`config.mk`:
```
export PLATFORM = ihp-sg13g2
export DESIGN_NAME = ncl_sync_bridge
export DESIGN_NICKNAME = d
export VERILOG_FILES = /design/src/rtl/ncl_pkg.sv /design/src/rtl/ncl_sync.sv /design/src/rtl/ncl_sync_bridge.sv
export SDC_FILE = /design/constraint.sdc
export NUM_CORES = 1
export LEC_CHECK = 0
export BUFFER_PORTS_ARGS = -buffer_cell sg13g2_buf_2
export CAP_MARGIN = 20
export CORE_UTILIZATION = 41
export CTS_BUF_LIST = sg13g2_buf_2
export DETAILED_ROUTE_END_ITERATION = 16
export MAX_ROUTING_LAYER = Metal4
export PLACE_DENSITY_LB_ADDON = 0.15
export SLEW_MARGIN = 20
export SYNTH_ARGS = -nofsm -noshare
export SYNTH_HDL_FRONTEND = slang
export SYNTH_SLANG_ARGS = --single-unit
```
`constraint.sdc`:
```
create_clock -name clk -period 2.7 [get_ports clk]
set_input_delay 0.54 -clock clk [delete_from_list [all_inputs] [get_ports clk]]
set_output_delay 0.54 -clock clk [all_outputs]
set_load 0.02 [all_outputs]
```
`src/rtl/ncl_pkg.sv`:
```
// Shared types, dual-rail constants and digit helpers for the NCL sync bridge.
package ncl_pkg;

    typedef enum logic [1:0] {
        TX_IDLE = 2'd0,
        TX_DATA = 2'd1,
        TX_NULL = 2'd2
    } tx_state_t;

    typedef enum logic {
        RX_WAIT_NULL = 1'b0,
        RX_WAIT_DATA = 1'b1
    } rx_state_t;

    localparam logic [1:0] DR_NULL = 2'b00;
    localparam logic [1:0] DR_0    = 2'b01;
    localparam logic [1:0] DR_1    = 2'b10;

    function automatic logic [1:0] dr_encode(input logic b);
        return b ? DR_1 : DR_0;
    endfunction

    function automatic logic dr_is_complete(input logic [1:0] d);
        return (d == DR_0) || (d == DR_1);
    endfunction

    function automatic logic dr_is_null(input logic [1:0] d);
        return d == DR_NULL;
    endfunction

    function automatic logic dr_decode(input logic [1:0] d);
        return d[1];
    endfunction

endpackage

```
`src/rtl/ncl_sync.sv`:
```
// Multi-bit flop synchronizer for monotonic NCL rails; depth is clamped to at least two stages.
module ncl_sync #(
    parameter int WIDTH  = 1,
    parameter int STAGES = 2
) (
    input  logic             clk,
    input  logic             init,
    input  logic [WIDTH-1:0] i_d,
    output logic [WIDTH-1:0] o_q
);
    localparam int NSTG = (STAGES < 2) ? 2 : STAGES;

    logic [WIDTH-1:0] r_sync [NSTG];

    // synchronizer shift chain, cleared by init
    always_ff @(posedge clk) begin
        if (init) begin
            for (int k = 0; k < NSTG; k++) begin
                r_sync[k] <= '0;
            end
        end else begin
            r_sync[0] <= i_d;
            for (int k = 1; k < NSTG; k++) begin
                r_sync[k] <= r_sync[k-1];
            end
        end
    end

    assign o_q = r_sync[NSTG-1];

endmodule

```
`src/rtl/ncl_sync_bridge.sv`:
```
// Clocked valid/ready <-> dual-rail NCL adder array bridge.
// Optional stall watchdog with sticky wdog_err output is compiled in by NCL_WDOG_EN.
module ncl_sync_bridge
    import ncl_pkg::*;
#(
    parameter int W           = 4,
    parameter int SYNC_STAGES = 2,
    parameter int WDOG_CYCLES = 1024
) (
    input  logic           clk,
    input  logic           init,
    input  logic           op_valid,
    output logic           op_ready,
    input  logic [W-1:0]   op_a,
    input  logic [W-1:0]   op_b,
    input  logic           op_cin,
    output logic [2*W-1:0] a_dr,
    output logic [2*W-1:0] b_dr,
    output logic [1:0]     cin_dr,
    input  logic [W:0]     ab_ack,
    input  logic [2*W-1:0] sum_dr,
    input  logic [1:0]     cout_dr,
    output logic           sum_comp,
    output logic           carry_comp,
    output logic           res_valid,
    input  logic           res_ready,
    output logic [W-1:0]   res_sum,
    output logic           res_cout,
    output logic           proto_err
`ifdef NCL_WDOG_EN
    ,
    output logic           wdog_err
`endif
);

    logic [W:0]       w_ack_sync;
    logic [2*W+1:0]   w_rx_sync;
    logic             w_ack_all;
    logic             w_ack_none;
    logic             w_rx_complete;
    logic             w_rx_null;
    logic             w_rx_bad;
    logic [W-1:0]     w_rx_sum;
    logic             w_rx_cout;
    logic [2*W-1:0]   w_a_enc;
    logic [2*W-1:0]   w_b_enc;
    logic [1:0]       w_cin_enc;

    tx_state_t        r_tx_state;
    tx_state_t        w_tx_next;
    logic             w_tx_accept;
    rx_state_t        r_rx_state;
    rx_state_t        w_rx_next;
    logic             w_capture;

    logic [2*W-1:0]   r_a_dr;
    logic [2*W-1:0]   r_b_dr;
    logic [1:0]       r_cin_dr;
    logic             r_comp;
    logic             r_res_valid;
    logic [W-1:0]     r_res_sum;
    logic             r_res_cout;
    logic             r_proto_err;

    ncl_sync #(.WIDTH(W+1), .STAGES(SYNC_STAGES)) u_sync_ack (
        .clk  (clk),
        .init (init),
        .i_d  (ab_ack),
        .o_q  (w_ack_sync)
    );

    ncl_sync #(.WIDTH(2*W+2), .STAGES(SYNC_STAGES)) u_sync_rx (
        .clk  (clk),
        .init (init),
        .i_d  ({cout_dr, sum_dr}),
        .o_q  (w_rx_sync)
    );

    // completion detection and decode of the synced buses, encode of the offered operands
    always_comb begin
        w_ack_all     = &w_ack_sync;
        w_ack_none    = ~|w_ack_sync;
        w_rx_complete = 1'b1;
        w_rx_null     = 1'b1;
        w_rx_bad      = 1'b0;
        w_rx_sum      = '0;
        w_a_enc       = '0;
        w_b_enc       = '0;
        for (int i = 0; i <= W; i++) begin
            w_rx_complete = w_rx_complete & dr_is_complete(w_rx_sync[2*i +: 2]);
            w_rx_null     = w_rx_null & dr_is_null(w_rx_sync[2*i +: 2]);
            w_rx_bad      = w_rx_bad | (&w_rx_sync[2*i +: 2]);
        end
        for (int i = 0; i < W; i++) begin
            w_rx_sum[i]        = dr_decode(w_rx_sync[2*i +: 2]);
            w_a_enc[2*i +: 2]  = dr_encode(op_a[i]);
            w_b_enc[2*i +: 2]  = dr_encode(op_b[i]);
        end
        w_rx_cout = dr_decode(w_rx_sync[2*W +: 2]);
        w_cin_enc = dr_encode(op_cin);
    end

    assign op_ready = (r_tx_state == TX_IDLE) & w_ack_none & ~init;

    // TX next state
    always_comb begin
        w_tx_next   = r_tx_state;
        w_tx_accept = 1'b0;
        case (r_tx_state)
            TX_IDLE: begin
                if (op_valid && op_ready) begin
                    w_tx_accept = 1'b1;
                    w_tx_next   = TX_DATA;
                end else begin
                    w_tx_next   = TX_IDLE;
                end
            end
            TX_DATA: begin
                if (w_ack_all) begin
                    w_tx_next = TX_NULL;
                end else begin
                    w_tx_next = TX_DATA;
                end
            end
            TX_NULL: begin
                if (w_ack_none) begin
                    w_tx_next = TX_IDLE;
                end else begin
                    w_tx_next = TX_NULL;
                end
            end
            default: w_tx_next = TX_NULL;
        endcase
    end

    // TX state and operand rails; rails only change at wavefront boundaries
    always_ff @(posedge clk) begin
        if (init) begin
            r_tx_state <= TX_NULL;
            r_a_dr     <= '0;
            r_b_dr     <= '0;
            r_cin_dr   <= 2'b00;
        end else begin
            r_tx_state <= w_tx_next;
            if (w_tx_accept) begin
                r_a_dr   <= w_a_enc;
                r_b_dr   <= w_b_enc;
                r_cin_dr <= w_cin_enc;
            end else if ((r_tx_state == TX_DATA) && (w_tx_next == TX_NULL)) begin
                r_a_dr   <= '0;
                r_b_dr   <= '0;
                r_cin_dr <= 2'b00;
            end else begin
                r_a_dr   <= r_a_dr;
                r_b_dr   <= r_b_dr;
                r_cin_dr <= r_cin_dr;
            end
        end
    end

    // RX next state; a full, non-draining result register stalls the array
    always_comb begin
        w_rx_next = r_rx_state;
        w_capture = 1'b0;
        case (r_rx_state)
            RX_WAIT_DATA: begin
                if (w_rx_complete && (!r_res_valid || res_ready)) begin
                    w_capture = 1'b1;
                    w_rx_next = RX_WAIT_NULL;
                end else begin
                    w_rx_next = RX_WAIT_DATA;
                end
            end
            RX_WAIT_NULL: begin
                if (w_rx_null) begin
                    w_rx_next = RX_WAIT_DATA;
                end else begin
                    w_rx_next = RX_WAIT_NULL;
                end
            end
            default: w_rx_next = RX_WAIT_NULL;
        endcase
    end

    // RX state, completion output, result register and protocol error pulse
    always_ff @(posedge clk) begin
        if (init) begin
            r_rx_state  <= RX_WAIT_NULL;
            r_comp      <= 1'b1;
            r_res_valid <= 1'b0;
            r_res_sum   <= '0;
            r_res_cout  <= 1'b0;
            r_proto_err <= 1'b0;
        end else begin
            r_rx_state  <= w_rx_next;
            r_comp      <= (w_rx_next == RX_WAIT_NULL);
            r_proto_err <= w_rx_bad;
            if (w_capture) begin
                r_res_valid <= 1'b1;
                r_res_sum   <= w_rx_sum;
                r_res_cout  <= w_rx_cout;
            end else if (r_res_valid && res_ready) begin
                r_res_valid <= 1'b0;
            end else begin
                r_res_valid <= r_res_valid;
            end
        end
    end

    assign a_dr       = r_a_dr;
    assign b_dr       = r_b_dr;
    assign cin_dr     = r_cin_dr;
    assign sum_comp   = r_comp;
    assign carry_comp = r_comp;
    assign res_valid  = r_res_valid;
    assign res_sum    = r_res_sum;
    assign res_cout   = r_res_cout;
    assign proto_err  = r_proto_err;

`ifdef NCL_WDOG_EN
    localparam int               WDOG_W   = $clog2(WDOG_CYCLES + 1);
    localparam logic [WDOG_W-1:0] WDOG_MAX = WDOG_W'(WDOG_CYCLES);

    logic [WDOG_W-1:0] r_tx_wdog;
    logic [WDOG_W-1:0] r_rx_wdog;
    logic              r_wdog_err;

    // per-FSM stall counters, restarted on any state change, saturating at the limit
    always_ff @(posedge clk) begin
        if (init) begin
            r_tx_wdog  <= '0;
            r_rx_wdog  <= '0;
            r_wdog_err <= 1'b0;
        end else begin
            if ((w_tx_next != r_tx_state) || (r_tx_state == TX_IDLE)) begin
                r_tx_wdog <= '0;
            end else if (r_tx_wdog != WDOG_MAX) begin
                r_tx_wdog <= r_tx_wdog + 1'b1;
            end else begin
                r_tx_wdog <= r_tx_wdog;
            end
            if ((w_rx_next != r_rx_state) ||
                ((r_rx_state == RX_WAIT_DATA) && !w_rx_complete)) begin
                r_rx_wdog <= '0;
            end else if (r_rx_wdog != WDOG_MAX) begin
                r_rx_wdog <= r_rx_wdog + 1'b1;
            end else begin
                r_rx_wdog <= r_rx_wdog;
            end
            if ((r_tx_wdog == WDOG_MAX) || (r_rx_wdog == WDOG_MAX)) begin
                r_wdog_err <= 1'b1;
            end else begin
                r_wdog_err <= r_wdog_err;
            end
        end
    end

    assign wdog_err = r_wdog_err;
`endif

endmodule

```
# After elaboration in Yosys (flattened, before gate mapping)
# Memories as Yosys holds them, arrays and structs flattened.
# Cells that the tools add are included.
[word_totals] memories=2 reg_bits=29 mem_bits_rw=30 elab_cells=107 inputBits=28
[mem_list] memory="u_sync_rx.r_sync" depth=2 word_bits=10 read_ports=2 rd_clocked_by_memory_dff=0 write_ports=2 line="ncl_sync.sv:13" text="logic [WIDTH-1:0] r_sync [NSTG];"
[mem_list] memory="u_sync_ack.r_sync" depth=2 word_bits=5 read_ports=2 rd_clocked_by_memory_dff=0 write_ports=2 line="ncl_sync.sv:13"
[op_classes] bitwise_logic=21 eq_ne=13 muxes=34 n_reduce_logical=27
[ops] op="2-bit 2-to-1 mux" count=13
[ops] op="8-bit 2-to-1 mux" count=3
[ops] op="10-bit 2-to-1 mux" count=2
[ops] op="2-bit == test, second input constant" count=7
[ops] op="2-bit by 1-bit == test with 1-bit output, second input constant" count=6
[ops] op="2-bit logical NOT" count=6
[ops] op="1-bit 2-to-1 mux" count=12
[ops] op="1-bit AND" count=10
[ops] op="5-bit 2-to-1 mux" count=2
[ops] op="2-bit AND reduction" count=5
[ops] op="1-bit OR" count=8
[ops] op="1-bit logical OR" count=6
[ops] op="2-bit case mux with 3 select lines" count=1
[ops] op="5-bit AND reduction" count=1
[ops] op="5-bit OR reduction" count=1
[ops] op="1-bit logical AND" count=4
[ops] op="2-bit nonzero test" count=2
[ops] op="1-bit NOT" count=3
[ops] op="1-bit logical NOT" count=2
[ops] op="1-bit case mux with 2 select lines" count=1

# Longest topological paths before layout
# Gate-level depths: netlist (run 1).
# An unclocked memory read counts as a cell.
[logic_depth] depth_word=12 ltp_mapped=7 depth_no_buf=4

# Hierarchy
# Synthesis (run 1) repeated with hierarchy kept, for this count alone.
[hier_totals] cells_unflattened=227 hier_area_um2=4628.5
[by_module_without_submodules] module="ncl_sync_bridge" cells_per_inst=147 area_per_inst_um2=2561.9 instances=1 seq_area_each_um2=1420.7
[by_module_without_submodules] module="ncl_sync (u_sync_rx)" cells_per_inst=53 area_per_inst_um2=1360.8 instances=1 seq_area_each_um2=979.8
[by_module_without_submodules] module="ncl_sync (u_sync_ack)" cells_per_inst=27 area_per_inst_um2=705.8 instances=1 seq_area_each_um2=489.9

# Worst setup path after synthesis (run 1)
# No wires, ideal clock.
[synth_timing] path_type="in2out" startpoint="in init" endpoint="out op_ready" arrival_ps=888 t_required_ps=2160 cell_stages=3 slack_ps=1272 cell_sequence="buf_4 -> nor2_1 -> nor2b_1"
[synth_via] elab_chain_cells=2
[synth_rtl] item="start: declaration" line="ncl_sync_bridge.sv:11" text="input logic init,"
[synth_rtl] item="1-bit NOT" line="ncl_sync_bridge.sv:103" text="assign op_ready = (r_tx_state == TX_IDLE) & w_ack_none & ~init;"
[synth_rtl] item="1-bit AND" line="ncl_sync_bridge.sv:103"
[synth_rtl] item="end: declaration" line="ncl_sync_bridge.sv:13" text="output logic op_ready,"
# Every way passes these cells.

==> flow_metrics.py, run 1 <==
metrics = {
    "run": {
        "maxCapViolations": 0,
    },
    "hold_path": {
        "hold_class": "reg -> reg",
        "whs_path_depth": 1,
        "min_to": "u_sync_rx.r_sync[0][13]$_SDFF_PP0_",
        "min_from": "u_sync_rx.r_sync[0][3]$_SDFF_PP0_",
    },
    "pwr": {
        "intPower_mw": 1.37,
        "power_frac_comb": 0.051,
        "clockPowerShare": 0.195,
        "vdd.ir_drop.worst_mv": 2.54,
        "p_leak_nw": 311,
        "p_sw_frac": 0.149,
        "p_switching_mw": 0.240,
        "p_per_area_nw_per_um2": 296,
        "seq_power_share": 0.754,
    },
    "yosys": {
        "yosys.area.top_type_share": 0.661,
        "synth_top_cell_by_area": "dfrbpq_1",
        "yosys-top-cells-count": "59 x dfrbpq_1, 43 x nor2b_1, 20 x nand4_1, 14 x nand2_1, 12 x nor3_1",
        "yosysMostFrequentCell": "dfrbpq_1",
        "ys_ff_latch": 59,
        "synth_flop_cell": "dfrbpq_1",
        "yosys_warnings": 1,
        "ys_types": 26,
        "syn_area_sq_um": 4370,
        "ys_top_cells_by_area": "dfrbpq_1 66%, nor2b_1 8.9%, nand4_1 5.0%",
        "ys_seq_area_frac": 0.661,
        "avgSynthCellArea_sq_um": 20.7,
        "syn_inst": 211,
    },
    "setup_path": {
        "end_kind": "output port",
        "cp_data_arrival_time_ns": 1.01,
        "worstSetupStartpoint": "u_sync_ack.r_sync[0][5]$_SDFF_PP0_",
        "cp_slowest_stage_delay_ns": 0.21,
        "cp_max_fo": 2,
        "required_ns": 2.16,
        "reg2reg_depth": 6,
        "rr_startpoint": "u_sync_ack.r_sync[0][5]$_SDFF_PP0_",
        "cp-start-kind": "register",
        "regToRegEndpoint": "a_dr[4]$_SDFFE_PP0P_",
        "critical_path.slowest_cell": "nor4_1",
        "cp_cell_sequence": "nor4_1 > nand2_1 > nor2b_1 > buf_2",
        "path_class": "reg -> out",
        "ff2ff_setup_slack_ns": 1.38,
    },
    "detailed_routing": {
        "final_antenna_net_count": 0,
        "post_drt_via_cell_ratio": 4.75,
        "drtIter0Drc": 88,
        "drc": 0,
        "vias": 1658,
        "first_pass_iters": 4,
        "wl_mm": 6.77,
        "wl_per_cell_um": 19.4,
    },
    "layout": {
        "num_antenna_cells": 0,
        "drive_gt1_frac": 0.223,
        "stdcell_area_sq_um": 5450,
        "area_growth_pct": 24.7,
        "nets": 374,
    },
    "place": {
        "io_buffers": 55,
        "dp_slack_ns": 0.928,
        "post_dp_cell_area_sq_um": 5270,
        "gp_congestion": 0.638,
        "dpl.hpwl_mm": 5.28,
    },
    "timing": {
        "min_period_ns": 1.55,
        "setup_tns_ns": 0,
        "worst_pin_slew_ns": 0.393,
        "maxSlewHeadroom": 0.843,
        "fin_crit_sh": 0.576,
        "rsz0062_at_grt": "false",
        "hold_viol": 0,
        "worst_slack_ns": 1.15,
        "fmax_ghz": 0.643,
        "setup_viol": 0,
        "final_max_slew_viol_count": 0,
        "drv_fanout": 1,
        "clock_skew_ns": 0.0128,
    },
    "cts": {
        "insertion_delay_ns": 0.31,
        "cts_buffers": 17,
        "cts_resized": 0,
        "clk_pin_slew_ns": 0.06,
        "tritoncts": "done",
        "cts_root_buf": "buf_2",
        "clock_sinks": 59,
        "cts_buffer_depth": 2,
        "postCtsSetupBuffers": 0,
        "cts_hold_buf": 0,
        "cts-htree-levels": 4,
    },
    "die": {
        "die_area_sq_um": 19100,
        "initial_core_util": 0.433,
        "coreArea_sq_um": 10100,
        "die_height_um": 138,
        "die_w_um": 138,
        "io_pins": 56,
        "std_cell_rows": 26,
        "tapCellCount": 0,
    },
    "global_route": {
        "grt_pass1_vias": 1748,
        "overflow": 0,
        "grt_pass1_wl_mm": 10.6,
        "grt_max_degree": 17,
        "track_usage": 0.0723,
        "antenna_found_initial": 0,
    },
    "run_status": {
        "violations": "fanout limit",
        "status": "finished with violations",
    },
}
sequential cells by signal, indices dropped and copies added (netlist names), 2 cells and up:
signal	flops
u_sync_rx.r_sync	20
u_sync_ack.r_sync	10
a_dr	8
b_dr	8
res_sum	4
cin_dr	2
r_tx_state	2
power groups by stage:
| stage | logic [mW] | registers, mW | clock network (mW) |
|---|---|---|---|
| 4_1_cts | 0.0822 | 1.22 | 0.329 |
| 3_3_place_gp | 0.0811 | 1.23 | 0 |
| 5_1_grt | 0.0921 | 1.22 | 0.366 |
| 3_5_place_dp | 0.0819 | 1.23 | 0 |
| 6_report | 0.0820 | 1.22 | 0.315 |
| 2_1_floorplan | 0.0506 | 1.24 | 0 |
logic make-up (layout without fill, tap and decap cells):
| family | Yosys count | count (layout) | synth area share |
|---|---|---|---|
| and+or+nand+nor | 114 | 114 | 0.247 |
| DFF | 59 | 59 | 0.661 |
| buffers and inverters | 17 | 97 | 0.0374 |
| AOI/OAI and AO/OA | 15 | 15 | 0.0319 |
| muxes | 5 | 5 | 0.0208 |
| other | 1 | 59 | 0.00166 |
worst max-delay path: cells and delay by family, from the launching register on:
family / cells / cell delay (ns)
and+or+nand+nor: 3 / 0.41
buffers and inverters: 1 / 0.12
DFF: 1 / 0.18
placed cells by master (no fill, tap or decap), types with 2 or more instances in the layout:
master,n
nand3_1,3
dfrbpq_1,59
inv_1,6
nand2b_1,10
tiehi,59
nor2b_1,43
nand2_1,14
or2_2,3
nor3_1,12
buf_1,19
o21ai_1,10
a22oi_1,2
buf_2,72
a21oi_1,3
nand4_1,20
mux2_1,5
nor2_1,2
per-stage QoR:
step,cells,utilization,power (mW),hold WS [ns]
finish,349,0.540,1.61,0.251
global route,349,0.540,1.67,0.255
CTS,349,0.540,1.63,0.254
detailed placement,327,0.522,1.32,0.248
global placement,327,0.522,1.31,0.249
floorplan,269,-,1.29,0.246
how the worst max path moves through the flow:
stage                                                   end  slack (ns)  cells past startpoint
final                                              op_ready        1.15                      4
after global routing                               op_ready        1.02                      4
after CTS                                          op_ready        1.11                      4
after detailed placement  u_sync_rx.r_sync[0][6]$_SDFF_PP0_        0.93                      8
after global placement    u_sync_rx.r_sync[0][0]$_SDFF_PP0_        0.97                      8
after floorplan                                    op_ready        1.27                      3
per-layer routing:
layer	GRT usage	wire, um	up-vias
Metal5	-	0	-
Metal4	0	101	0
Metal3	0.0828	3040	13
Metal2	0.131	3640	669
Metal1	-	-	976
area by class of cell:
cell class / count / area (sq um)
sequential: 59 / 2890
clock buffer: 17 / 154
tie: 59 / 428
fill: 579 / 4640
inverter: 1 / 5.44
timing repair buffer: 74 / 637
clock inverter: 5 / 27.2
multi-input combinational: 134 / 1310
Note: power is estimated with default switching activity, not from simulation.
==> inputs of run 2 (changes only) <==
Clock period 2.7 ns to 1.4 ns, I/O delays scaled along.
==> flow_metrics.py, run 2 (synthesis results as in run 1) <==
metrics = {
    "run_status": {
        "status": "finished with violations",
        "violations": "fanout limit",
    },
    "place": {
        "io_buffers": 55,
        "gp_congestion": 0.643,
        "dpl.hpwl_mm": 5.28,
        "post_dp_cell_area_sq_um": 5330,
        "dp.cells": 335,
    },
    "global_route": {
        "grt_pass1_vias": 1809,
        "antenna_found_initial": 0,
        "grt_max_degree": 17,
        "grt_pass1_wl_mm": 11.1,
        "use_metal3": 0.0872,
        "overflow": 0,
        "grt.busiest_layer": "Metal2",
        "track_usage": 0.0748,
        "use_metal4": 0,
        "metal2_usage": 0.133,
    },
    "timing": {
        "maxSlewHeadroom": 0.868,
        "hold_viol": 0,
        "clock_skew_ns": 0.0130,
        "rsz0062_at_grt": "false",
        "drv_fanout": 1,
        "worst_pin_slew_ns": 0.331,
        "fin_crit_sh": 0.892,
        "setup_tns_ns": 0,
        "fmax_ghz": 0.801,
        "final_max_slew_viol_count": 0,
        "setup_viol": 0,
        "min_period_ns": 1.25,
    },
    "die": {
        "die_w_um": 138,
        "std_cell_rows": 26,
        "tapCellCount": 0,
        "die_height_um": 138,
        "initial_core_util": 0.433,
        "coreArea_sq_um": 10100,
        "io_pins": 56,
        "die_area_sq_um": 19100,
    },
    "detailed_routing": {
        "drc": 0,
        "first_pass_iters": 4,
        "wl_per_cell_um": 19.5,
        "wl_mm": 6.97,
        "vias": 1698,
        "drtIter0Drc": 71,
        "post_drt_via_cell_ratio": 4.76,
        "final_antenna_net_count": 0,
    },
    "layout": {
        "largest_registers": "u_sync_rx.r_sync (20), u_sync_ack.r_sync (10)",
        "drive_gt1_frac": 0.227,
        "num_antenna_cells": 0,
        "fin_cells": 357,
        "most-common-layout-cells": "74 x buf_2, 59 x dfrbpq_1, 59 x tiehi, 43 x nor2b_1, 25 x buf_1",
        "stdcell_area_sq_um": 5520,
        "final_common_cell": "buf_2",
        "fin_util": 0.547,
        "nets": 382,
        "largest-register": "u_sync_rx.r_sync",
        "area_growth_pct": 26.4,
        "largest_register_ffs": 20,
    },
    "setup_path": {
        "reg2reg_depth": 6,
        "cp_data_arrival_time_ns": 0.97,
        "path_class": "reg -> out",
        "required_ns": 1.12,
        "cp-start-kind": "register",
        "end_kind": "output port",
        "ff2ff_setup_slack_ns": 0.20,
        "cp_max_fo": 2,
    },
    "pwr": {
        "vdd.ir_drop.worst_mv": 7.17,
        "p_leak_nw": 303,
        "p_per_area_nw_per_um2": 566,
        "fin_total_pwr_mw": 3.13,
    },
    "cts": {
        "cts_buffers": 17,
        "tritoncts": "done",
        "cts_buffer_depth": 2,
        "clock_sinks": 59,
        "clk_pin_slew_ns": 0.05,
        "cts-htree-levels": 4,
        "insertion_delay_ns": 0.31,
        "cts_root_buf": "buf_2",
    },
    "hold_path": {
        "whs_path_depth": 2,
        "hold_class": "in -> reg",
    },
    "run": {
        "maxCapViolations": 0,
    },
}
[run 2: path summary, 6_finish.rpt]
path                                                         start                                  to
worst max register to register  u_sync_ack.r_sync[0][5]$_SDFF_PP0_                a_dr[0]$_SDFFE_PP0P_
worst min-delay path                                     sum_dr[4]   u_sync_rx.r_sync[0][4]$_SDFF_PP0_
worst max-delay path            u_sync_ack.r_sync[0][5]$_SDFF_PP0_                            op_ready
worst min register to register   u_sync_rx.r_sync[0][6]$_SDFF_PP0_  u_sync_rx.r_sync[0][16]$_SDFF_PP0_
[run 2: repair_timing]
item / in CTS / in global routing
setup endpoints to repair: 0 / 1
gates resized for setup: 0 / 1
hold endpoints to repair: 0 / 0
hold buffers: 0 / 0
setup buffers: 0 / 0
[run 2: cell type report]
type,count,area [sq um]
Timing Repair Buffer,82,699
Sequential cell,59,2890
Clock inverter,5,27.2
Inverter,1,5.44
Tie cell,59,428
Fill cell,590,4570
Clock buffer,17,154
Multi-Input combinational cell,134,1320
[run 2: metal layers]
layer	share of wire	wire (um)	vias up
Metal2	0.53	3700	693
Metal3	0.46	3190	15
Metal5	0	0	-
Metal4	0.012	82	0
Metal1	-	-	990
[run 2: metrics by stage]
stage | hold WS [ns] | setup slack [ns]
global placement | 0.248 | 0.0538
detailed placement | 0.249 | 0.0422
floorplan | 0.246 | 0.360
finish | 0.118 | 0.152
global route | 0.0426 | 0.0232
CTS | 0.0880 | 0.0716
[run 2: critical path: stages (launching register included)]
cell and delay (ns):
dfrbpq_1 0.19, nor4_2 0.17, nand2_1 0.09, nor2b_1 0.09, buf_2 0.12
[run 2: power by group]
part | switching (mW) | internal, mW
Sequential | 0.0155 | 2.33
Clock | 0.376 | 0.245
Combinational | 0.0882 | 0.0748
==> inputs of run 3 (changes only) <==
Settings changed: CORE_UTILIZATION 41 to 25, SYNTH_HIERARCHICAL set to 1.
==> flow_metrics.py, run 3 <==
metrics = {
    "yosys": {
        "muxShareOfSynthArea": 0.0196,
        "syn_area_sq_um": 4630,
        "synth_comb_area_leader": "simple AND/OR/NAND/NOR gates",
        "ys_ff_latch": 59,
        "ys_types": 27,
        "yosys-top-cells-count": "59 x dfrbpq_1, 30 x nor2b_2, 24 x buf_1, 20 x nand4_1, 14 x nand2_1",
        "yosysMostFrequentCell": "dfrbpq_1",
        "syn_inst": 227,
        "ys_seq_area_frac": 0.624,
        "synth-simple-area-share": 0.253,
        "ys_top_cells_by_area": "dfrbpq_1 62%, nor2b_2 8.2%, nand4_1 4.7%",
        "synth_top_cell_by_area": "dfrbpq_1",
        "avgSynthCellArea_sq_um": 20.4,
        "yosys.area.top_type_share": 0.624,
        "synth_flop_cell": "dfrbpq_1",
        "synth_compound_area_frac": 0.0302,
        "yosys_warnings": 5,
        "synth-xor-area-share": 0,
    },
    "timing": {
        "clock_skew_ns": 0.00929,
        "hold_viol": 0,
        "hold_slack_ns": 0.128,
        "maxSlewHeadroom": 0.902,
        "fin_crit_sh": 0.904,
        "worst_slack_ns": 0.134,
        "drv_fanout": 1,
        "final_max_slew_viol_count": 0,
        "fmax_ghz": 0.790,
        "worst_pin_slew_ns": 0.245,
        "min_period_ns": 1.27,
        "setup_viol": 0,
    },
    "setup_path": {
        "cp_cell_sequence": "nor4_2 > buf_1 > nand4_1 > buf_1 > buf_1 > nor3_1 > nand2b_1",
        "cp_slowest_stage_delay_ns": 0.19,
        "cp_num_buf_inv": 3,
        "cp_data_arrival_time_ns": 1.46,
        "required_ns": 1.59,
        "end_kind": "register",
        "cp_max_fo": 8,
        "crit_top_cell": "buf_1",
        "path_class": "reg -> reg",
        "critical_path.top_delay_family": "simple AND/OR/NAND/NOR gates",
        "cp-start-kind": "register",
        "critical_path.slowest_cell": "dfrbpq_1",
    },
    "layout": {
        "largest_registers": "u_sync_rx/r_sync (20), u_sync_ack/r_sync (10)",
        "drive_gt1_frac": 0.310,
        "most-common-layout-cells": "75 x buf_2, 59 x dfrbpq_1, 59 x tiehi, 31 x nor2b_2, 23 x buf_1",
        "largest_register_ffs": 20,
        "largest-register": "u_sync_rx/r_sync",
        "final_common_cell": "buf_2",
        "area_growth_pct": 21.4,
        "nets": 380,
        "stdcell_area_sq_um": 5620,
        "fin_util": 0.314,
        "num_antenna_cells": 0,
    },
    "detailed_routing": {
        "first_pass_iters": 4,
        "post_drt_via_cell_ratio": 4.83,
        "drt-metal2-wl_mm": 3.92,
        "final_antenna_net_count": 0,
        "wl_per_cell_um": 21.7,
        "vias": 1716,
        "dr_wl_metal4_um": 5,
        "wl_mm": 7.70,
        "drtIter0Drc": 58,
        "drc": 0,
        "wl_metal3_mm": 3.78,
    },
    "cts": {
        "cts_buffers": 17,
        "insertion_delay_ns": 0.31,
        "clk_pin_slew_ns": 0.05,
        "cts_root_buf": "buf_2",
        "tritoncts": "done",
        "cts-htree-levels": 4,
        "cts_buffer_depth": 2,
        "clock_sinks": 59,
        "cts_hold_buf": 0,
    },
    "pwr": {
        "p_per_area_nw_per_um2": 560,
        "fin_total_pwr_mw": 3.15,
        "vdd.ir_drop.worst_mv": 4.14,
        "p_leak_nw": 782,
    },
    "global_route": {
        "grt_pass1_wl_mm": 12.1,
        "grt_max_degree": 17,
        "track_usage": 0.0526,
        "antenna_found_initial": 0,
        "overflow": 0,
        "grt_pass1_vias": 1900,
    },
    "run_status": {
        "status": "finished with violations",
        "violations": "fanout limit",
    },
    "place": {
        "io_buffers": 55,
        "dp_slack_ns": 0.165,
        "gp_congestion": 0.582,
        "post_dp_cell_area_sq_um": 5410,
        "dpl.hpwl_mm": 5.99,
    },
    "die": {
        "io_pins": 56,
        "coreArea_sq_um": 17900,
        "tapCellCount": 0,
        "initial_core_util": 0.258,
        "std_cell_rows": 35,
        "die_height_um": 171,
        "die_w_um": 171,
        "die_area_sq_um": 29300,
    },
    "run": {
        "maxCapViolations": 0,
    },
    "hold_path": {
        "hold_class": "in -> reg",
    },
}
==> run 3: worst paths after layout <==
| kind | startpoint | depth (start not counted) | slack, ns | end |
|---|---|---|---|---|
| min | ab_ack[2] | 2 | 0.13 | u_sync_ack/r_sync[0][2]$_SDFF_PP0_ |
| max reg2reg | u_sync_ack/r_sync[0][5]$_SDFF_PP0_ | 7 | 0.13 | a_dr[2]$_SDFFE_PP0P_ |
| max | u_sync_ack/r_sync[0][5]$_SDFF_PP0_ | 7 | 0.13 | a_dr[2]$_SDFFE_PP0P_ |
| min reg2reg | u_sync_rx/r_sync[0][3]$_SDFF_PP0_ | 1 | 0.27 | u_sync_rx/r_sync[0][13]$_SDFF_PP0_ |
==> run 3: worst reg2reg max path: stages (launching register included) <==
cell	delay, ns
dfrbpq_1	0.19
nor4_2	0.18
buf_1	0.11
nand4_1	0.12
buf_1	0.17
buf_1	0.17
nor3_1	0.11
nand2b_1	0.09
==> run 3: power by group <==
part	internal, mW	total (mW)	switching (mW)
clock	0.245	0.618	0.372
combinational	0.0884	0.184	0.0951
sequential	2.33	2.35	0.0169
==> run 3: layout make-up <==
type / count / area [sq um]
clock buffers: 17 / 154
fillers: 1221 / 12300
inverters: 1 / 5.44
repair buffers: 81 / 693
flip-flops and latches: 59 / 2890
clock inverters: 5 / 27.2
multi-input cells: 133 / 1420
tie cells: 59 / 428
==> run 3: kinds of logic (layout without fill, tap and decap cells) <==
family,after synthesis,count (layout)
compound gates,15,15
simple gates,113,113
mux,5,5
buf+inv,32,104
other cells,3,59
flops,59,59
==> run 3: per-stage QoR <==
step | TNS [ns] | instances
after floorplan | 0 | 283
after global placement | 0 | 332
after detailed placement | 0 | 332
after CTS | 0 | 354
after global routing | -0.000712 | 355
final | 0 | 355
==> run 3: metal layers <==
metal | GRT usage | share of wire | up-vias
Metal2 | 0.0861 | 0.51 | 724
Metal5 | - | 0 | -
Metal4 | 0 | 0.00065 | 0
Metal1 | - | - | 988
Metal3 | 0.0674 | 0.49 | 4
==> run 3: timing repair <==
| action | CTS | global route |
|---|---|---|
| setup buffers | 0 | 1 |
| setup endpoints to repair | 0 | 4 |
| gates resized for setup | 0 | 3 |
| endpoints found under the hold margin | 0 | 0 |
